Note: the PDK is modified. The flow below ran on IHP SG13G2 with a modified .lib file, in which the cells' delays, pin capacitances and power were randomly rescaled. The results are therefore not those of the original IHP SG13G2. The other PDK files (.lef, .gds, wire RC) are unchanged.

File: src/rtl/alu_result_collector.sv
// alu_result_collector: first-word-fall-through FIFO for ALU results.
// Each entry stores the result, its opcode, and zero/overflow flags that are
// computed when the entry is pushed. A sticky flag records whether any
// overflowing entry has been accepted since reset or since the last clr.
//
// Handshake: a push happens on a rising edge where in_valid && in_ready, and
// a pop happens on a rising edge where out_valid && out_ready. in_ready
// depends only on occupancy, never on out_ready, so a full FIFO refuses a
// push even when the head is popped on the same edge. out_ready is ignored
// while out_valid is low, and in_result/in_opsel are ignored without a push.
module alu_result_collector #(
   parameter int WIDTH     = 8,
   parameter int MUL_WIDTH = 16,
   parameter int DEPTH     = 4
) (
   input  logic                     clk,
   input  logic                     rst_n,
   input  logic                     in_valid,
   output logic                     in_ready,
   input  logic [MUL_WIDTH-1:0]     in_result,
   input  logic [3:0]               in_opsel,
   input  logic                     clr,
   output logic                     out_valid,
   input  logic                     out_ready,
   output logic [MUL_WIDTH-1:0]     out_result,
   output logic [3:0]               out_opsel,
   output logic                     out_zero,
   output logic                     out_ovf,
   output logic                     ovf_sticky,
   output logic [$clog2(DEPTH):0]   count
);

   localparam int AW = $clog2(DEPTH);
   localparam logic [AW:0]   FULL_CNT = (AW+1)'(DEPTH);
   localparam logic [AW:0]   CNT_ONE  = (AW+1)'(1);
   localparam logic [AW-1:0] PTR_ONE  = AW'(1);

   // Entry storage; contents are only meaningful below the occupancy count.
   logic [MUL_WIDTH-1:0] mem_result [DEPTH];
   logic [3:0]           mem_opsel  [DEPTH];
   logic                 mem_zero   [DEPTH];
   logic                 mem_ovf    [DEPTH];

   logic [AW-1:0] wr_ptr;
   logic [AW-1:0] rd_ptr;
   logic [AW:0]   count_q;

   logic push;
   logic pop;
   logic in_zero;
   logic in_ovf_op;
   logic in_ovf;
   logic [MUL_WIDTH-WIDTH-1:0] in_upper;

   // Full and empty come from the occupancy count, not from pointer compares.
   assign in_ready  = (count_q != FULL_CNT);
   assign out_valid = (count_q != '0);
   assign push      = in_valid && in_ready;
   assign pop       = out_valid && out_ready;
   assign count     = count_q;

   // Flags for the incoming entry. Only add, sub and shift-left can overflow
   // the operand width; multiply legitimately produces a full-width result.
   assign in_upper  = in_result[MUL_WIDTH-1:WIDTH];
   assign in_zero   = (in_result == '0);
   assign in_ovf_op = (in_opsel == 4'd0) || (in_opsel == 4'd1) || (in_opsel == 4'd4);
   assign in_ovf    = in_ovf_op && (in_upper != '0);

   // Head entry is read straight from storage; data outputs are forced to 0
   // when there is no valid head.
   assign out_result = out_valid ? mem_result[rd_ptr] : '0;
   assign out_opsel  = out_valid ? mem_opsel[rd_ptr]  : '0;
   assign out_zero   = out_valid ? mem_zero[rd_ptr]   : 1'b0;
   assign out_ovf    = out_valid ? mem_ovf[rd_ptr]    : 1'b0;

   // Write the pushed entry and its flags into the slot at the write pointer.
   always_ff @(posedge clk) begin
      if (push) begin
         mem_result[wr_ptr] <= in_result;
         mem_opsel[wr_ptr]  <= in_opsel;
         mem_zero[wr_ptr]   <= in_zero;
         mem_ovf[wr_ptr]    <= in_ovf;
      end
   end

   // Pointer and occupancy update; pointers wrap naturally at DEPTH.
   always_ff @(posedge clk or negedge rst_n) begin
      if (!rst_n) begin
         wr_ptr  <= '0;
         rd_ptr  <= '0;
         count_q <= '0;
      end else begin
         if (push) wr_ptr <= wr_ptr + PTR_ONE;
         if (pop)  rd_ptr <= rd_ptr + PTR_ONE;
         case ({push, pop})
            2'b10:   count_q <= count_q + CNT_ONE;
            2'b01:   count_q <= count_q - CNT_ONE;
            default: count_q <= count_q;
         endcase
      end
   end

   // Sticky overflow: a push carrying ovf takes priority over a same-edge clr.
   always_ff @(posedge clk or negedge rst_n) begin
      if (!rst_n) begin
         ovf_sticky <= 1'b0;
      end else if (push && in_ovf) begin
         ovf_sticky <= 1'b1;
      end else if (clr) begin
         ovf_sticky <= 1'b0;
      end
   end

endmodule

File: config.mk
export PLATFORM = ihp-sg13g2
export DESIGN_NAME = alu_result_collector
export DESIGN_NICKNAME = d
export VERILOG_FILES = /design/src/rtl/alu_result_collector.sv
export SDC_FILE = /design/constraint.sdc
export NUM_CORES = 1
export LEC_CHECK = 0
export BUFFER_PORTS_ARGS = -buffer_cell sg13g2_buf_4
export CORE_ASPECT_RATIO = 0.75
export CORE_UTILIZATION = 45
export CTS_CLUSTER_DIAMETER = 50
export CTS_CLUSTER_SIZE = 7
export DETAILED_ROUTE_END_ITERATION = 8
export LIB_FILES = /design/modified/sg13g2_stdcell_typ_1p20V_25C.lib
export PLACE_DENSITY = 0.7
export SLEW_MARGIN = 5
export SYNTH_ARGS = -nofsm -noshare
export SYNTH_HDL_FRONTEND = slang
export SYNTH_SLANG_ARGS = --single-unit
export TNS_END_PERCENT = 20
File: constraint.sdc
create_clock -name clk -period 1.18 [get_ports clk]
set_input_delay 0.236 -clock clk [delete_from_list [all_inputs] [get_ports clk]]
set_output_delay 0.236 -clock clk [all_outputs]
set_load 0.02 [all_outputs]
File: ihp-sg13g2_excerpts/config.mk
# From ihp-sg13g2/config.mk (excerpt)
# A value set with ?= is a default, which the design's own settings replace.
export DONT_USE_CELLS += \
sg13g2_lgcp_1 \
sg13g2_sighold \
sg13g2_slgcp_1 \
sg13g2_dfrbp_2
export IO_PLACER_V ?= Metal2
export IO_PLACER_H ?= Metal3
export CORE_MARGIN ?= 17.5
export PLACE_DENSITY ?= 0.65
export MIN_ROUTING_LAYER    ?= Metal2
export MAX_ROUTING_LAYER    ?= Metal5
File: ihp-sg13g2_excerpts/tech.lef
# From ihp-sg13g2/lef/sg13g2_tech.lef (excerpt)
LAYER Metal2
  TYPE ROUTING ;
  DIRECTION VERTICAL ;
  PITCH 0.48 ;
  WIDTH 0.20 ;
END Metal2
LAYER Metal3
  TYPE ROUTING ;
  DIRECTION HORIZONTAL ;
  PITCH 0.42 ;
  WIDTH 0.20 ;
END Metal3
LAYER Metal4
  TYPE ROUTING ;
  DIRECTION VERTICAL ;
  PITCH 0.48 ;
  WIDTH 0.20 ;
END Metal4
LAYER Metal5
  TYPE ROUTING ;
  DIRECTION HORIZONTAL ;
  PITCH 0.42 ;
  WIDTH 0.20 ;
END Metal5
# From ihp-sg13g2/lef/sg13g2_stdcell.lef (excerpt)
SITE CoreSite
  CLASS CORE ;
  SIZE 0.48 BY 3.78 ;
END CoreSite
File: ihp-sg13g2_excerpts/setRC.tcl
# From ihp-sg13g2/setRC.tcl (excerpt)
# kohm/um and pF/um, for estimates until the routed wires are extracted.
set_layer_rc -layer Metal2 -resistance 2.53519E-03 -capacitance 1.69121E-04
set_layer_rc -layer Metal3 -resistance 1.54329E-03 -capacitance 1.82832E-04
set_layer_rc -layer Metal4 -resistance 6.31424E-04 -capacitance 1.66454E-04
set_layer_rc -layer Metal5 -resistance 6.84051E-04 -capacitance 8.57431E-05
set_wire_rc -signal -resistance 2.07259E-03 -capacitance 1.73072E-04
set_wire_rc -clock -resistance 2.48603E-03 -capacitance 1.44812E-04
File: ihp-sg13g2_excerpts/modified/cells.lib
/* Modified .lib (not the original IHP SG13G2 values) */
/* An excerpt, not the whole library; the values are the modified ones that the flow read. It holds,
   for a selection of cell families, the type with the most instances after synthesis (run 1). Some
   cells of the worst setup path after layout (run 1) are included. Delay tables are given for some
   arcs of that path, cut to the rows and columns near its slews and loads. Where several tables fit
   an arc's edges, the slowest sets its delay; tables that set no delay on this path are left out.
   The other tables are samples, cut to their first index points. Other cells, attributes and tables
   are omitted. */
/* /design/modified/sg13g2_stdcell_typ_1p20V_25C.lib (modified) */
library (sg13g2_stdcell_typ_1p20V_25C) {
  delay_model : table_lookup;
  capacitive_load_unit (1,pf);
  leakage_power_unit : "1pW";
  time_unit : "1ns";
  voltage_unit : "1V";
  nom_voltage : 1.2;
  power_lut_template (POWER_7x7ds1) {
    variable_1 : input_transition_time;
    variable_2 : total_output_net_capacitance;
  }
  lu_table_template (TIMING_DELAY_7x7ds1) {
    variable_1 : input_net_transition;
    variable_2 : total_output_net_capacitance;
  }
  power_lut_template (passive_POWER_7x1ds1) {
    variable_1 : input_transition_time;
  }
  cell (sg13g2_a22oi_1) {
    area : 10.8486;
    cell_leakage_power : 79.153;
    pin (Y) {
      direction : "output";
      function : "!((A1*A2)+(B1*B2))";
      max_capacitance : 0.3;
      timing () {
        related_pin : "A1";
        timing_sense : negative_unate;
        timing_type : combinational;
        cell_rise (TIMING_DELAY_7x7ds1) {
          index_1 ("0.0186, 0.0966, 0.174");
          index_2 ("0.001, 0.0234");
          values ( \
            "0.0573198, 0.196683", \
            "0.0869497, 0.231987", \
            "0.10457, 0.261374" \
          );
        }
      }
    }
    pin (A1) {
      direction : "input";
      capacitance : 0.00310361;
      rise_capacitance : 0.00308057;
      fall_capacitance : 0.00312665;
    }
    pin (A2) {
      direction : "input";
      capacitance : 0.00309569;
      rise_capacitance : 0.00314706;
      fall_capacitance : 0.00304433;
    }
    pin (B1) {
      direction : "input";
      capacitance : 0.00303787;
      rise_capacitance : 0.00317505;
      fall_capacitance : 0.0029007;
    }
    pin (B2) {
      direction : "input";
      capacitance : 0.00301539;
      rise_capacitance : 0.00307879;
      fall_capacitance : 0.002952;
    }
  }
  cell (sg13g2_and4_1) {
    area : 14.5152;
    cell_leakage_power : 92.6645;
    pin (X) {
      direction : "output";
      function : "(A*B*C*D)";
      max_capacitance : 0.3;
      timing () {
        related_pin : "A";
        timing_sense : positive_unate;
        timing_type : combinational;
        cell_rise (TIMING_DELAY_7x7ds1) {
          index_1 ("0.0186, 0.0966, 0.174");
          index_2 ("0.001, 0.0234");
          values ( \
            "0.13654, 0.23598", \
            "0.172632, 0.272896", \
            "0.20211, 0.303474" \
          );
        }
      }
    }
    pin (A) {
      direction : "input";
      capacitance : 0.0020617;
      rise_capacitance : 0.00205007;
      fall_capacitance : 0.00207333;
    }
    pin (B) {
      direction : "input";
      capacitance : 0.00217134;
      rise_capacitance : 0.00220133;
      fall_capacitance : 0.00214134;
    }
    pin (C) {
      direction : "input";
      capacitance : 0.00216734;
      rise_capacitance : 0.00220542;
      fall_capacitance : 0.00212925;
    }
    pin (D) {
      direction : "input";
      capacitance : 0.00217426;
      rise_capacitance : 0.00222056;
      fall_capacitance : 0.00212795;
    }
  }
  cell (sg13g2_buf_8) {
    area : 23.5872;
    cell_leakage_power : 526.444;
    pin (X) {
      direction : "output";
      function : "A";
      max_capacitance : 2.4;
      timing () {
        related_pin : "A";
        timing_sense : positive_unate;
        timing_type : combinational;
        cell_rise (TIMING_DELAY_7x7ds1) {
          index_1 ("0.0186, 0.0966");
          index_2 ("0.001, 0.1872, 0.312");
          values ( \
            "0.0502834, 0.11584, 0.15532", \
            "0.0843107, 0.150926, 0.190272" \
          );
        }
      }
    }
    pin (A) {
      direction : "input";
      capacitance : 0.00942236;
      rise_capacitance : 0.00957974;
      fall_capacitance : 0.00926499;
    }
  }
  cell (sg13g2_dfrbpq_1) {
    area : 48.9888;
    cell_leakage_power : 301.204;
    pin (Q) {
      direction : "output";
      function : "IQ";
      max_capacitance : 0.3;
    }
    pin (CLK) {
      direction : "input";
      capacitance : 0.00290816;
      rise_capacitance : 0.00311782;
      fall_capacitance : 0.00266357;
      internal_power () {
        rise_power (passive_POWER_7x1ds1) {
          index_1 ("0.0186, 0.0966, 0.174");
          values ( \
            "0.00983165, 0.00948784, 0.00951134" \
          );
        }
      }
    }
    pin (D) {
      direction : "input";
      capacitance : 0.0014906;
      rise_capacitance : 0.00148001;
      fall_capacitance : 0.00150121;
    }
    pin (RESET_B) {
      direction : "input";
      capacitance : 0.00534099;
      rise_capacitance : 0.00535142;
      fall_capacitance : 0.0053323;
    }
    ff (IQ,IQN) {
      clear : "RESET_B'";
      clocked_on : "CLK";
      next_state : "D";
    }
  }
  cell (sg13g2_dfrbpq_2) {
    area : 50.8032;
    pin (Q) {
      direction : "output";
      function : "IQ";
      max_capacitance : 0.6;
      timing () {
        related_pin : "CLK";
        timing_sense : non_unate;
        timing_type : rising_edge;
        cell_rise (TIMING_DELAY_7x7ds1) {
          index_1 ("0.0186, 0.0966");
          index_2 ("0.001, 0.0468");
          values ( \
            "0.145707, 0.208143", \
            "0.178374, 0.240803" \
          );
        }
      }
    }
    pin (CLK) {
      direction : "input";
      capacitance : 0.00291801;
      rise_capacitance : 0.00312802;
      fall_capacitance : 0.002673;
    }
    pin (D) {
      direction : "input";
      capacitance : 0.00149444;
      rise_capacitance : 0.001484;
      fall_capacitance : 0.0015049;
    }
    pin (RESET_B) {
      direction : "input";
      capacitance : 0.00538726;
      rise_capacitance : 0.00539813;
      fall_capacitance : 0.00537819;
    }
    ff (IQ,IQN) {
      clear : "RESET_B'";
      clocked_on : "CLK";
      next_state : "D";
    }
  }
  cell (sg13g2_inv_1) {
    area : 5.4432;
    cell_leakage_power : 27.0914;
    pin (Y) {
      direction : "output";
      function : "!(A)";
      max_capacitance : 0.3;
      timing () {
        related_pin : "A";
        timing_sense : negative_unate;
        timing_type : combinational;
        cell_rise (TIMING_DELAY_7x7ds1) {
          index_1 ("0.0186, 0.0966, 0.174");
          index_2 ("0.001, 0.0234, 0.039");
          values ( \
            "0.0322866, 0.133288, 0.201175", \
            "0.0625384, 0.199985, 0.270577", \
            "0.0776511, 0.252817, 0.331642" \
          );
        }
      }
    }
    pin (A) {
      direction : "input";
      capacitance : 0.0029248;
      rise_capacitance : 0.00297758;
      fall_capacitance : 0.00287202;
    }
  }
  cell (sg13g2_mux2_1) {
    area : 18.144;
    cell_leakage_power : 123.169;
    pin (X) {
      direction : "output";
      function : "(!S*A0)+(S*A1)";
      max_capacitance : 0.3;
      internal_power () {
        related_pin : "S";
        rise_power (POWER_7x7ds1) {
          index_1 ("0.0186, 0.0966, 0.174");
          index_2 ("0.001, 0.0234, 0.039");
          values ( \
            "0.00471992, 0.00491783, 0.00493213", \
            "0.00467242, 0.0048603, 0.00489067", \
            "0.0046562, 0.00480726, 0.00483929" \
          );
        }
      }
    }
    pin (A0) {
      direction : "input";
      capacitance : 0.00269713;
      rise_capacitance : 0.00273832;
      fall_capacitance : 0.00265594;
    }
    pin (A1) {
      direction : "input";
      capacitance : 0.00279807;
      rise_capacitance : 0.00283909;
      fall_capacitance : 0.00275705;
    }
    pin (S) {
      direction : "input";
      capacitance : 0.0048988;
      rise_capacitance : 0.00494369;
      fall_capacitance : 0.00485391;
    }
  }
  cell (sg13g2_mux4_1) {
    area : 38.1024;
    pin (X) {
      direction : "output";
      function : "(A0*(!S0*!S1))+(A1*(S0*!S1))+(A2*(!S0*S1))+(A3*(S0*S1))";
      max_capacitance : 0.3;
      timing () {
        related_pin : "S0";
        timing_sense : negative_unate;
        timing_type : combinational;
        when : "(A2 * !A3 * S1)";
        cell_fall (TIMING_DELAY_7x7ds1) {
          index_1 ("0.0186, 0.0966, 0.174");
          index_2 ("0.001, 0.0234");
          values ( \
            "0.272769, 0.386091", \
            "0.328199, 0.441323", \
            "0.363559, 0.47656" \
          );
        }
      }
    }
    pin (A0) {
      direction : "input";
      capacitance : 0.00269893;
      rise_capacitance : 0.0027411;
      fall_capacitance : 0.00265675;
    }
    pin (A1) {
      direction : "input";
      capacitance : 0.00267695;
      rise_capacitance : 0.00271653;
      fall_capacitance : 0.00263737;
    }
    pin (A2) {
      direction : "input";
      capacitance : 0.00269762;
      rise_capacitance : 0.00273812;
      fall_capacitance : 0.00265712;
    }
    pin (A3) {
      direction : "input";
      capacitance : 0.00275753;
      rise_capacitance : 0.00279689;
      fall_capacitance : 0.00271815;
    }
    pin (S0) {
      direction : "input";
      capacitance : 0.00800132;
      rise_capacitance : 0.00953574;
      fall_capacitance : 0.00646689;
    }
    pin (S1) {
      direction : "input";
      capacitance : 0.00486751;
      rise_capacitance : 0.0049211;
      fall_capacitance : 0.00481392;
    }
  }
  cell (sg13g2_nand2_1) {
    area : 7.2576;
    cell_leakage_power : 66.6214;
    pin (Y) {
      direction : "output";
      function : "!(A*B)";
      max_capacitance : 0.3;
      timing () {
        related_pin : "A";
        timing_sense : negative_unate;
        timing_type : combinational;
        cell_rise (TIMING_DELAY_7x7ds1) {
          index_1 ("0.0186, 0.0966, 0.174");
          index_2 ("0.001, 0.0234");
          values ( \
            "0.0229452, 0.0877289", \
            "0.0441427, 0.130808", \
            "0.0547211, 0.164941" \
          );
        }
      }
    }
    pin (A) {
      direction : "input";
      capacitance : 0.00274163;
      rise_capacitance : 0.00278126;
      fall_capacitance : 0.00270201;
    }
    pin (B) {
      direction : "input";
      capacitance : 0.00282921;
      rise_capacitance : 0.00294123;
      fall_capacitance : 0.00271719;
    }
  }
  cell (sg13g2_nor2b_1) {
    area : 9.072;
    cell_leakage_power : 74.2471;
    pin (Y) {
      direction : "output";
      function : "!(A+!B_N)";
      max_capacitance : 0.3;
      internal_power () {
        related_pin : "B_N";
        rise_power (POWER_7x7ds1) {
          index_1 ("0.0186, 0.0966");
          index_2 ("0.001, 0.0234");
          values ( \
            "0.00401657, 0.00417054", \
            "0.00392486, 0.00412194" \
          );
        }
      }
    }
    pin (A) {
      direction : "input";
      capacitance : 0.00251419;
      rise_capacitance : 0.00257775;
      fall_capacitance : 0.00245064;
    }
    pin (B_N) {
      direction : "input";
      capacitance : 0.0019487;
      rise_capacitance : 0.00197467;
      fall_capacitance : 0.00192274;
    }
  }
  cell (sg13g2_nor2b_2) {
    area : 12.7008;
    pin (Y) {
      direction : "output";
      function : "!(A+!B_N)";
      max_capacitance : 0.6;
      timing () {
        related_pin : "B_N";
        timing_sense : positive_unate;
        timing_type : combinational;
        cell_fall (TIMING_DELAY_7x7ds1) {
          index_1 ("0.0186, 0.0966, 0.174");
          index_2 ("0.001, 0.0468");
          values ( \
            "0.0854605, 0.158328", \
            "0.130345, 0.204493", \
            "0.160408, 0.236259" \
          );
        }
      }
    }
    pin (A) {
      direction : "input";
      capacitance : 0.00487762;
      rise_capacitance : 0.00501206;
      fall_capacitance : 0.00474318;
    }
    pin (B_N) {
      direction : "input";
      capacitance : 0.0023052;
      rise_capacitance : 0.00234352;
      fall_capacitance : 0.00226689;
    }
  }
  cell (sg13g2_o21ai_1) {
    area : 9.072;
    cell_leakage_power : 63.32;
    pin (Y) {
      direction : "output";
      function : "!((A1+A2)*B1)";
      max_capacitance : 0.3;
      timing () {
        related_pin : "A1";
        timing_sense : negative_unate;
        timing_type : combinational;
        cell_rise (TIMING_DELAY_7x7ds1) {
          index_1 ("0.0186, 0.0966, 0.174");
          index_2 ("0.001, 0.0234");
          values ( \
            "0.0668415, 0.223627", \
            "0.0953483, 0.256032", \
            "0.113884, 0.283765" \
          );
        }
      }
    }
    pin (A1) {
      direction : "input";
      capacitance : 0.00394471;
      rise_capacitance : 0.00405309;
      fall_capacitance : 0.00383634;
    }
    pin (A2) {
      direction : "input";
      capacitance : 0.0039085;
      rise_capacitance : 0.00412722;
      fall_capacitance : 0.00368978;
    }
    pin (B1) {
      direction : "input";
      capacitance : 0.00375527;
      rise_capacitance : 0.00386056;
      fall_capacitance : 0.00364998;
    }
  }
  cell (sg13g2_or2_1) {
    area : 9.072;
    cell_leakage_power : 83.8734;
    pin (X) {
      direction : "output";
      function : "(A+B)";
      max_capacitance : 0.3;
      timing () {
        related_pin : "A";
        timing_sense : positive_unate;
        timing_type : combinational;
        cell_rise (TIMING_DELAY_7x7ds1) {
          index_1 ("0.0186, 0.0966");
          index_2 ("0.001, 0.0234, 0.039");
          values ( \
            "0.0569304, 0.123564, 0.167432", \
            "0.0944657, 0.161628, 0.205549" \
          );
        }
      }
    }
    pin (A) {
      direction : "input";
      capacitance : 0.00271563;
      rise_capacitance : 0.00270523;
      fall_capacitance : 0.00272601;
    }
    pin (B) {
      direction : "input";
      capacitance : 0.00252683;
      rise_capacitance : 0.00258386;
      fall_capacitance : 0.0024698;
    }
  }
  cell (sg13g2_tiehi) {
    area : 7.2576;
    cell_leakage_power : 36.001;
    pin (L_HI) {
      direction : "output";
      function : "1";
    }
  }
  cell (sg13g2_xnor2_1) {
    area : 14.5152;
    cell_leakage_power : 105.174;
    pin (Y) {
      direction : "output";
      function : "!(A^B)";
      max_capacitance : 0.3;
      timing () {
        related_pin : "A";
        timing_sense : non_unate;
        timing_type : combinational;
        cell_rise (TIMING_DELAY_7x7ds1) {
          index_1 ("0.0186, 0.0966");
          index_2 ("0.001, 0.0234");
          values ( \
            "0.0783304, 0.268438", \
            "0.11799, 0.31476" \
          );
        }
      }
    }
    pin (A) {
      direction : "input";
      capacitance : 0.00466609;
      rise_capacitance : 0.00469363;
      fall_capacitance : 0.00463854;
    }
    pin (B) {
      direction : "input";
      capacitance : 0.0042233;
      rise_capacitance : 0.00424098;
      fall_capacitance : 0.00420562;
    }
  }
}
The following results are with the modified .lib, not the original.
# Cells and area after synthesis (run 1), for the excerpt's cell types
[synth_cell_usage] cell="dfrbpq_1" count=96 area_um2=4702.9
[synth_cell_usage] cell="mux2_1" count=86 area_um2=1560.4
[synth_cell_usage] cell="nor2b_1" count=24 area_um2=217.7
[synth_cell_usage] cell="mux4_1" count=22 area_um2=838.3
[synth_cell_usage] cell="buf_8" count=5 area_um2=117.9
[synth_cell_usage] cell="xnor2_1" count=4 area_um2=58.1
[synth_cell_usage] cell="a22oi_1" count=3 area_um2=32.5
[synth_cell_usage] cell="nand2_1" count=3 area_um2=21.8
[synth_cell_usage] cell="inv_1" count=3 area_um2=16.3
[synth_cell_usage] cell="and4_1" count=2 area_um2=29.0
[synth_cell_usage] cell="o21ai_1" count=1 area_um2=9.1
[synth_cell_usage] cell="or2_1" count=1 area_um2=9.1
[synth_cell_usage] cell="tiehi" count=1 area_um2=7.3
[synth_cell_usage] cell="other types (20)" count=38 area_um2=508.0
[synth_cell_usage] cell="all cells" count=289 area_um2=8128.4

# Slew, load and delay along the final worst setup path (run 1)
# Extracted parasitics: loads include the wires, and delays are computed at the effective capacitance, not at the whole load.
[layout_path_start] path_kind="flip-flop to output port" launch_clock_arrival_ns=0.2708
[layout_path_arcs] cell="dfrbpq_2" pins="CLK->Q" edges="rise->rise" input_wire_delay_ns=0.0000 in_slew_ns=0.0262 fanout=4 load_cap_pF=0.0368 cell_delay_ns=0.1974
[layout_path_arcs] cell="buf_8" pins="A->X" edges="rise->rise" input_wire_delay_ns=0.0003 in_slew_ns=0.0740 fanout=8 load_cap_pF=0.0974 cell_delay_ns=0.1078
[layout_path_arcs] cell="mux4_1" pins="S0->X" edges="rise->fall" input_wire_delay_ns=0.0012 in_slew_ns=0.0553 fanout=1 load_cap_pF=0.0105 cell_delay_ns=0.3470
[layout_path_arcs] cell="nor2b_2" pins="B_N->Y" edges="fall->fall" input_wire_delay_ns=0.0002 in_slew_ns=0.0842 fanout=1 load_cap_pF=0.0048 cell_delay_ns=0.1293
[layout_path_arcs] cell="buf_4" pins="A->X" edges="fall->fall" input_wire_delay_ns=0.0000 in_slew_ns=0.0327 fanout=1 load_cap_pF=0.0225 cell_delay_ns=0.0756
[layout_path_end] arrival_time_ns=1.1299 required_ns=0.9440 slack_ns=-0.1859

The following results are with the modified .lib, not the original.
==> flow_summary_export.csv, run 1 <==
group,metric,value,unit
pwr,power_density,1300,nW/um^2
job,max_cap_violations,0,
drt,detail_route.first_pass.iterations,4,
drt,metal4_wirelength,27,microns
final_layout,drive_above_1_share,25.5,%
die,area_inside_the_core_boundary,17500,sq um
grt,antenna_found_initial,0,
pwr,power.internal,10.3,mW
outcome,outcome,"finished with violations",
grt,grt_remaining_overflow,0,
die,dieHeight,151,microns
place,finalWeightedCongestion,0.493,
drt,detailed_routing_wirelength_on_metal2,6.99,mm
logic_synthesis,synth_largest_area_cell,"sg13g2_dfrbpq_1",
grt,number_of_global_route_vias_before_repair,3012,
drt,detail_route.drc_violations,0,
sta,max_freq,0.732,GHz
logic_synthesis,post_synth.cell_area_avg,28.1,sq um
logic_synthesis,yosysUniqueCellTypes,33,
sta,grt_setup_unrepaired,"yes",
logic_synthesis,postSynthRegisterBits,96,
clocking,cts.sink_count,96,
drt,drtAntennaViolNets,0,
place,dp_hpwl,10.0,mm
logic_synthesis,synth-warning-count,1,
drt,routed-via-count,2633,
final_layout,commonest_cells_after_routing_fill_and_taps_aside,"93 x sg13g2_dfrbpq_1, 88 x sg13g2_tiehi, 86 x sg13g2_mux2_1",
drt,viasPerCell,5.46,
drt,dr_wl_metal3,6.23,mm
pwr,logic_gate_share_of_total_power,31.6,%
logic_synthesis,yosysSeqAreaShare,57.9,%
die,rows,30,
critical_path,endpoint_kind,"primary output",
die,die_w,190,microns
final_layout,design.final.nets,494,
grt,grt_start_max_net_pins,17,
clocking,tritoncts.num_buffers,17,
clocking,cts_tree,"built",
pwr,net-switching-power,3.53,mW
sta,final.setup_skew,0.00896,ns
critical_path,timing.setup.critical_path_class,"reg2out",
sta,share_of_the_cycle_needed_by_the_critical_path_after_routing,116,%
logic_synthesis,netlist_area,8130,sq um
clocking,clk_latency,0.28,ns
critical_path,timing.critical_path.from_type,"register",
critical_path,worst_ep_required_time,0.94,ns
critical_path,critical_path.max_fanout,8,
clocking,cts-htree-levels,4,
pwr,max-vdd-ir-drop,14.8,mV
die,tapcell.inserted,0,
sta,period_minus_slack,1.37,ns
logic_synthesis,postSynth.topFlopCell,"sg13g2_dfrbpq_1",
critical_path,arrival,1.13,ns
logic_synthesis,post_synthesis_cell_count,289,
sta,pins_over_their_fanout_limit,1,
logic_synthesis,synth.top_cells.by_area,"sg13g2_dfrbpq_1 58%, sg13g2_mux2_1 19%, sg13g2_mux4_1 10%",
place,port_buffers,52,
outcome,failed_checks,"max-fanout violations, negative setup slack",
clocking,clkTransAtPathRegs,0.03,ns
final_layout,antenna-diode-count,0,
clocking,max-clock-path-buffers,2,
die,die-area,28800,sq um
logic_synthesis,yosysTopAreaCellShare,57.9,%
sta,finalWorstSetupSlack,-0.186,ns
pwr,leakagePower,323,nW
grt,global_route.usage.total,6.47,%
grt,grt_first_pass_wirelength,20.9,mm
hold_path,timing.hold.worst.class,"in2async",
sta,holdWs,0.156,ns
die,initial_core_util,46.4,%
sta,worst_pin_slew,0.231,ns
drt,wirelength,13.2,mm
sta,timing_hold_violations_final,0,
final_layout,mostFrequentLayoutCell,"sg13g2_dfrbpq_1",
sta,report.final.setup_viol,23,
final_layout,syn2layout_area_growth,30.9,%
final_layout,num-fill-cells,845,
pwr,power.share.sequential,45.9,%
sta,final-max-slew-violation-count,0,
die,io_pins,53,
pwr,switching_share,25.5,%
sta,relative_slew_slack,90.8,%
drt,wl_per_cell,27.5,microns
clocking,root_buffer,"sg13g2_buf_8",
drt,first_iter_violations,115,
pwr,total_power_of_the_final_layout,13.9,mW
pwr,power_frac_clock,22.5,%
[power by group through the flow]
stage	Combinational, mW	Clock (mW)	Sequential, mW
global placement	4.13	0	6.36
global route	4.79	3.30	6.49
finish	4.38	3.12	6.35
CTS	4.41	3.17	6.37
detailed placement	4.18	0	6.39
floorplan	2.64	0	6.21
[cells in the mapped netlist (2+ instances only)]
cell type,number
sg13g2_nor2b_1,24
sg13g2_buf_8,5
sg13g2_buf_1,5
sg13g2_nand3b_1,2
sg13g2_dfrbpq_1,96
sg13g2_nand2b_1,2
sg13g2_a22oi_1,3
sg13g2_xnor2_1,4
sg13g2_nor4_1,4
sg13g2_mux2_2,3
sg13g2_nand2_1,3
sg13g2_and4_1,2
sg13g2_buf_4,4
sg13g2_buf_16,2
sg13g2_a21oi_1,2
sg13g2_buf_2,3
sg13g2_inv_1,3
sg13g2_mux2_1,86
sg13g2_mux4_1,22
[cells by family (layout without fill, tap and decap cells)]
group,after synthesis,in the layout,share of synthesized area (%)
other,1,88,0.0893
buffers and inverters,23,129,4.40
flip-flops,96,96,57.9
AO/OA/AOI/OAI,8,8,1.09
multiplexers,111,111,30.2
AND/OR/NAND/NOR,45,45,5.42
XOR/XNOR,5,5,0.893
[per-stage QoR]
stage	TNS, ns	worst slack [ns]	utilization [%]	cell area (sq um)	instances
CTS	-3.71	-0.214	60.5	10600	482
global route	-4.97	-0.283	60.7	10600	482
detailed placement	-0.161	-0.0406	55.2	9670	449
floorplan	0	0.0265	-	8760	376
finish	-3.20	-0.186	60.7	10600	482
global placement	-0.00499	-0.00499	55.2	9670	449
[registers in the layout, summed over array words and instances (netlist names)]
name and flops:
count 3, mem_ovf 4, wr_ptr 2, rd_ptr 2, mem_zero 4, mem_result 64, ovf_sticky 1, mem_opsel 16
[critical path: stages (launching register included)]
cell and delay, ns:
sg13g2_dfrbpq_2 0.20, sg13g2_buf_8 0.11, sg13g2_mux4_1 0.35, sg13g2_nor2b_2 0.13, sg13g2_buf_4 0.08
[path summary, 6_finish.rpt]
| path | start | endpoint | slack [ns] | depth (start not counted) |
|---|---|---|---|---|
| setup / recovery | rd_ptr[0]$_DFFE_PN0P_ | out_zero | -0.19 | 4 |
| hold / removal | rst_n | count[2]$_DFFE_PN0P_ | 0.16 | 1 |
| setup reg to reg | count[1]$_DFFE_PN0P_ | mem_result[1][10]$_DFFE_PP_ | 0.08 | 7 |
| hold reg to reg | mem_result[0][4]$_DFFE_PP_ | mem_result[0][4]$_DFFE_PP_ | 0.33 | 1 |
| max in group asynchronous | rst_n | rd_ptr[0]$_DFFE_PN0P_ | 1.00 | 1 |
| min in group clk | out_ready | rd_ptr[1]$_DFFE_PN0P_ | 0.18 | 3 |
[area by class of cell]
type	count	area (sq um)	share of cell area (%)
tie cells	88	639	6.00
flip-flops and latches	96	4710	44.2
multi-input cells	169	3130	29.4
repair buffers	93	1280	12.1
clock buffers	32	858	8.06
inverters	4	27.2	0.256
[routing by layer]
metal	track usage [%]	part of all wire, %	vias up
Metal1	-	-	1444
Metal2	15.3	53	1175
Metal3	11.0	47	14
Metal4	0	0.20	0
Metal5	0	0	-
[what timing repair did]
action / in CTS / in global routing
pin swaps: 1 / 1
setup buffers: 1 / 0
cloned: 0 / 0
setup endpoints to repair: 23 / 43
resized for setup: 17 / 8
hold buffers: 0 / 0
No activity file was read; power rests on OpenSTA's default activity.
==> run 2: changes to the inputs <==
Settings changed: BUFFER_PORTS_ARGS -buffer_cell sg13g2_buf_4 to unset, DONT_BUFFER_PORTS set to 1, PLACE_DENSITY 0.7 to 0.67.
The following results are with the modified .lib, not the original.
==> flow_summary_export.csv, run 2 (synthesized netlist as in run 1, its figures left out) <==
group,metric,value,unit
outcome,outcome,"finished with violations",
outcome,failed_checks,"max-fanout violations, negative setup slack",
hold_path,timing.hold.worst.class,"in2async",
pwr,power_density,1330,nW/um^2
final_layout,commonest_cells_after_routing_fill_and_taps_aside,"93 x sg13g2_dfrbpq_1, 88 x sg13g2_tiehi, 86 x sg13g2_mux2_1",
clocking,root_buffer,"sg13g2_buf_8",
drt,wl_per_cell,29.7,microns
sta,pins_over_their_fanout_limit,1,
clocking,cts.sink_count,96,
drt,viasPerCell,5.68,
clocking,cts_hold_buf,0,
grt,antenna_found_initial,0,
final_layout,final_util,59.0,%
drt,drtAntennaViolNets,0,
clocking,max-clock-path-buffers,2,
sta,report.final.setup_viol,23,
die,die-area,28800,sq um
critical_path,arrival,1.13,ns
sta,relative_slew_slack,90.0,%
job,max_cap_violations,0,
die,area_inside_the_core_boundary,17500,sq um
pwr,max-vdd-ir-drop,13.9,mV
grt,use_metal2,16.0,%
final_layout,largest_registers_ranked_by_flip_flop_count,"mem_result (64), mem_opsel (16)",
sta,final-max-slew-violation-count,0,
die,die_w,190,microns
grt,routing_layer_with_the_top_usage_in_global_route,"Metal2",
place,port_buffers,0,
clocking,clkTransAtPathRegs,0.03,ns
grt,global_route.usage.total,6.66,%
final_layout,mostFrequentLayoutCell,"sg13g2_dfrbpq_1",
pwr,net-switching-power,3.57,mW
sta,finalWorstSetupSlack,-0.190,ns
clocking,tritoncts.num_buffers,17,
critical_path,critical_path.max_fanout,4,
critical_path,worst_ep_required_time,0.94,ns
grt,grt_remaining_overflow,0,
die,io_pins,53,
drt,detail_route.drc_violations,0,
sta,period_minus_slack,1.37,ns
place,finalWeightedCongestion,0.481,
clocking,cts_tree,"built",
sta,timing_hold_violations_final,0,
drt,first_iter_violations,135,
sta,max_freq,0.730,GHz
final_layout,design.final.nets,471,
die,initial_core_util,46.4,%
die,dieHeight,151,microns
die,tapcell.inserted,0,
pwr,switching_share,25.8,%
sta,share_of_the_cycle_needed_by_the_critical_path_after_routing,116,%
clocking,cts-htree-levels,4,
final_layout,largest_register_ff_count,64,
final_layout,drive_above_1_share,20.3,%
drt,wirelength,13.7,mm
grt,grt_util_metal4,0,%
sta,final.setup_skew,0.0157,ns
sta,grt_setup_unrepaired,"yes",
clocking,clk_latency,0.28,ns
critical_path,endpoint_kind,"primary output",
place,dp_hpwl,10.3,mm
grt,grt_util_metal3,11.1,%
final_layout,antenna-diode-count,0,
pwr,power_frac_clock,22.7,%
die,rows,30,
critical_path,timing.setup.critical_path_class,"reg2out",
pwr,power.share.sequential,46.4,%
pwr,total_power_of_the_final_layout,13.8,mW
grt,grt_first_pass_wirelength,21.1,mm
grt,number_of_global_route_vias_before_repair,2949,
final_layout,registers.top_by_ff_count,"mem_result",
sta,worst_pin_slew,0.250,ns
pwr,leakagePower,336,nW
drt,detail_route.first_pass.iterations,4,
grt,grt_start_max_net_pins,17,
final_layout,syn2layout_area_growth,27.2,%
pwr,logic_gate_share_of_total_power,30.9,%
pwr,power.internal,10.2,mW
critical_path,timing.critical_path.from_type,"register",
drt,routed-via-count,2606,
run 2: cell types whose count changed in the layout (fill, tap and decap cells not counted):
cell and delta:
sg13g2_buf_1 -2, sg13g2_buf_4 -58, sg13g2_nor2b_2 -11, sg13g2_buf_16 +4, sg13g2_and3_1 -1, sg13g2_buf_8 +7, sg13g2_inv_8 +1, sg13g2_inv_1 -1
sg13g2_and3_2 +1, sg13g2_nor2b_1 +11, sg13g2_buf_2 +26
run 2: path summary, 6_finish.rpt:
kind | slack, ns | start | cells after the start | end
setup / recovery | -0.19 | rd_ptr[0]$_DFFE_PN0P_ | 5 | out_opsel[0]
hold / removal | 0.04 | rst_n | 0 | count[2]$_DFFE_PN0P_
setup reg to reg | 0.04 | count[1]$_DFFE_PN0P_ | 8 | mem_result[2][9]$_DFFE_PP_
hold reg to reg | 0.33 | wr_ptr[1]$_DFFE_PN0P_ | 1 | wr_ptr[1]$_DFFE_PN0P_
max in group asynchronous | 1.12 | rst_n | 0 | rd_ptr[0]$_DFFE_PN0P_
min in group clk | 0.10 | in_result[9] | 1 | mem_result[3][9]$_DFFE_PP_
run 2: through the flow:
step	area (sq um)	setup TNS (ns)	setup slack (ns)	instances	hold slack [ns]
floorplan	8760	0	0.0265	376	0.279
finish	10300	-3.29	-0.190	459	0.0362
detailed placement	9130	0	0.00799	421	0.322
CTS	10000	-4.14	-0.212	453	0.0226
global placement	9130	0	0.0160	421	0.306
global route	10300	-5.63	-0.269	459	0.00475
run 2: routing by layer:
metal   routed length (microns)  up-vias
Metal1                        -     1399
Metal2                     7310     1194
Metal3                     6260       13
Metal4                       73        0
Metal5                        0        -
run 2: final cells by class:
type                            instances  area [sq um]
Clock buffer                           32           858
Fill cell                             837          7190
Inverter                                4          39.9
Multi-Input combinational cell        169          3090
Sequential cell                        96          4710
Tie cell                               88           639
Timing Repair Buffer                   70          1010
run 2: worst max-delay path, cell delays in order (launching register included):
cell	delay [ns]
sg13g2_dfrbpq_2	0.20
sg13g2_buf_2	0.09
sg13g2_buf_8	0.07
sg13g2_mux4_1	0.29
sg13g2_nor2b_2	0.11
sg13g2_buf_2	0.09
run 2: what timing repair did:
item | 4_1_cts | 5_1_grt
pin swaps | 0 | 3
setup buffers | 0 | 6
setup endpoints to repair | 23 | 72
gates resized for setup | 5 | 37
run 2: power groups by stage:
stage	logic, mW	registers, mW	clock network, mW
final	4.27	6.40	3.13
after global routing	4.64	6.54	3.30
after CTS	3.89	6.43	3.17
after detailed placement	3.81	6.44	0
after global placement	3.75	6.40	0
after floorplan	2.64	6.21	0
==> run 3: changes to the inputs <==
Settings changed: ABC_AREA set to 1, CTS_BUF_LIST set to sg13g2_buf_16, PLACE_DENSITY 0.67 to 0.66.
The following results are with the modified .lib, not the original.
==> flow_summary_export.csv, run 3 <==
group,metric,value,unit
grt,global_route.usage.total,7.38,%
critical_path,worst_r2r_endpoint,"ovf_sticky$_DFFE_PN0P_",
drt,wl_per_cell,22.7,microns
die,initial_core_util,46.8,%
sta,pins_over_their_fanout_limit,1,
drt,metal4_wirelength,246,microns
pwr,max-vdd-ir-drop,25.4,mV
final_layout,drive_above_1_share,24.3,%
final_layout,commonest_cells_after_routing_fill_and_taps_aside,"107 x sg13g2_o21ai_1, 91 x sg13g2_dfrbpq_1, 88 x sg13g2_tiehi",
clocking,clk_latency,0.20,ns
final_layout,mostFrequentLayoutCell,"sg13g2_o21ai_1",
critical_path,worst_path_dominant_cell_family,"buffers and inverters",
drt,drtAntennaViolNets,0,
grt,grt_first_pass_wirelength,26.4,mm
sta,relative_slew_slack,90.6,%
sta,final.setup_skew,0.0215,ns
drt,detail_route.first_pass.iterations,4,
job,max_cap_violations,0,
drt,dr_wl_metal3,7.25,mm
drt,detail_route.drc_violations,0,
die,rows,31,
logic_synthesis,postSynthRegisterBits,96,
logic_synthesis,synth_most_common_cell,"sg13g2_o21ai_1",
critical_path,critical_path.max_fanout,6,
die,die-area,30800,sq um
clocking,clkTransAtPathRegs,0.02,ns
sta,period_minus_slack,1.21,ns
clocking,max-clock-path-buffers,2,
logic_synthesis,yosysUniqueCellTypes,22,
sta,report.final.setup_viol,9,
hold_path,timing.hold.worst.class,"in2async",
sta,finalWorstSetupSlack,-0.0296,ns
logic_synthesis,post_synth.cell_area_avg,16.3,sq um
clocking,cts_tree,"built",
logic_synthesis,synth-warning-count,1,
clocking,root_buffer,"sg13g2_buf_16",
critical_path,crit_path_max_incr_delay,0.19,ns
sta,worst_pin_slew,0.237,ns
critical_path,timing.critical_path.from_type,"register",
pwr,power_density,1280,nW/um^2
place,dp_hpwl,12.3,mm
final_layout,syn2layout_area_growth,27.5,%
sta,max_freq,0.827,GHz
critical_path,worstRegToRegCells,13,
logic_synthesis,yosysTopAreaCellShare,53.2,%
place,finalWeightedCongestion,0.479,
logic_synthesis,synth_largest_area_cell,"sg13g2_dfrbpq_1",
sta,share_of_the_cycle_needed_by_the_critical_path_after_routing,103,%
critical_path,arrival,0.97,ns
critical_path,critical_path.most_common_cell,"sg13g2_buf_16",
critical_path,worst-r2r-setup-slack,0.03,ns
final_layout,antenna-diode-count,0,
sta,grt_setup_unrepaired,"yes",
logic_synthesis,synth.top_cells.by_area,"sg13g2_dfrbpq_1 53%, sg13g2_o21ai_1 11%, sg13g2_nand2_2 5.8%",
die,dieHeight,156,microns
critical_path,worst_path_max_delay_cell,"sg13g2_dfrbpq_2",
critical_path,critical_path.cell_chain,"inv_8 -> buf_16 -> buf_16 -> nand2b_1 -> nand3_1 -> a21oi_2 -> buf_2",
final_layout,design_area,11300,sq um
final_layout,largest_registers_ranked_by_flip_flop_count,"mem_result (64), mem_opsel (16)",
critical_path,endpoint_kind,"primary output",
logic_synthesis,netlist_top_cells_count,"107 x sg13g2_o21ai_1, 96 x sg13g2_dfrbpq_1, 61 x sg13g2_nand2_1, 49 x sg13g2_nand2b_1, 47 x sg13g2_nand2_2",
place,pre_cts_ws,0.0202,ns
final_layout,registers.top_by_ff_count,"mem_result",
outcome,outcome,"finished with violations",
sta,timing_hold_violations_final,0,
grt,grt_start_max_net_pins,17,
grt,number_of_global_route_vias_before_repair,4113,
die,io_pins,53,
pwr,leakagePower,355,nW
critical_path,startpoint,"rd_ptr[0]$_DFFE_PN0P_",
critical_path,worst-path-buf-inv,4,
place,port_buffers,0,
die,tapcell.inserted,0,
grt,grt_remaining_overflow,0,
outcome,failed_checks,"max-fanout violations, negative setup slack",
logic_synthesis,post_synthesis_cell_count,544,
die,die_w,197,microns
final_layout,num-fill-cells,986,
logic_synthesis,netlist_area,8840,sq um
drt,routed-via-count,3966,
critical_path,crit-reg2reg-launch,"count[0]$_DFFE_PN0P_",
sta,holdWs,0.115,ns
die,area_inside_the_core_boundary,18900,sq um
clocking,tritoncts.num_buffers,17,
critical_path,worst_ep_required_time,0.94,ns
drt,detailed_routing_wirelength_on_metal2,9.12,mm
clocking,cts-htree-levels,4,
sta,final-max-slew-violation-count,0,
drt,viasPerCell,5.42,
final_layout,design.final.nets,759,
grt,antenna_found_initial,0,
critical_path,timing.setup.critical_path_class,"reg2out",
place,area_after_dpl,9800,sq um
drt,wirelength,16.6,mm
logic_synthesis,yosysSeqAreaShare,53.2,%
drt,first_iter_violations,192,
clocking,cts_hold_buf,0,
logic_synthesis,postSynth.topFlopCell,"sg13g2_dfrbpq_1",
clocking,cts.sink_count,96,
final_layout,largest_register_ff_count,64,
## run 3: changes by cell type in the layout (fill, tap and decap cells not counted), sizes merged, moves of 3 or more
cell    change
a21oi      +42
buf        +35
nor2b      -23
nand2     +104
mux2       -89
nand2b     +47
nor2        +4
a22oi       -3
nand3      +31
inv        +48
mux4       -22
nand4       +5
o21ai     +106
nor4        -4
## run 3: layer usage
metal | part of all wire, % | GRT usage, % | up-vias
Metal4 | 1.5 | 0.0741 | 0
Metal2 | 55 | 18.5 | 1773
Metal3 | 44 | 11.8 | 55
Metal1 | - | - | 2138
Metal5 | 0 | 0 | -
## run 3: cells by family (layout without fill, tap and decap cells)
group,Yosys count,in the layout,synth area share [%]
compound gates,152,152,15.7
xor+xnor,4,4,0.657
buf+inv,88,189,9.75
flops,96,96,53.2
other cells,1,88,0.0821
simple gates,203,203,20.7
## run 3: power breakdown
part	internal (mW)	switching (mW)
clock network	1.97	0.998
logic	2.12	3.09
registers	5.69	0.566
total	9.78	4.66
## run 3: layout make-up
cell class | instances | area [sq um] | share of cell area, %
repair buffers | 120 | 1410 | 12.5
tie cells | 88 | 639 | 5.67
multi-input cells | 359 | 3410 | 30.3
inverters | 52 | 323 | 2.86
clock buffers | 17 | 771 | 6.84
flip-flops and latches | 96 | 4710 | 41.8
## run 3: worst reg2reg max path: stages, from the launching register on
cell and delay [ns]:
sg13g2_dfrbpq_2 0.18, sg13g2_nor2_2 0.06, sg13g2_a21oi_2 0.15, sg13g2_buf_1 0.10, sg13g2_buf_1 0.06, sg13g2_buf_1 0.06
sg13g2_buf_1 0.07, sg13g2_buf_1 0.06, sg13g2_buf_1 0.06, sg13g2_buf_1 0.05, sg13g2_buf_1 0.05, sg13g2_buf_1 0.07
sg13g2_nand2_2 0.05, sg13g2_nand2_2 0.03
## run 3: worst max path at each step
stage | slack [ns] | endpoint | cells after the start
2_1_floorplan | 0.18 | out_result[9] | 7
6_report | -0.03 | out_opsel[3] | 7
5_1_grt | -0.14 | out_opsel[3] | 7
3_5_place_dp | 0.02 | mem_result[2][0]$_DFFE_PP_ | 7
4_1_cts | -0.02 | out_opsel[2] | 7
3_3_place_gp | 0.08 | mem_result[3][10]$_DFFE_PP_ | 6
## run 3: repair_timing
action,CTS,global route
gates resized for setup,65,27
setup buffers,4,16
pin swaps,16,13
endpoints found under the setup margin,26,95
cloned,0,0
## run 3: stage by stage
step,total power [mW],setup TNS [ns],cells,utilization [%]
after floorplan,9.03,0,631,-
after global placement,10.3,0,695,51.9
after detailed placement,10.5,0,695,51.9
after CTS,14.2,-0.188,716,58.2
after global routing,15.3,-2.42,732,59.6
final,14.4,-0.106,732,59.6
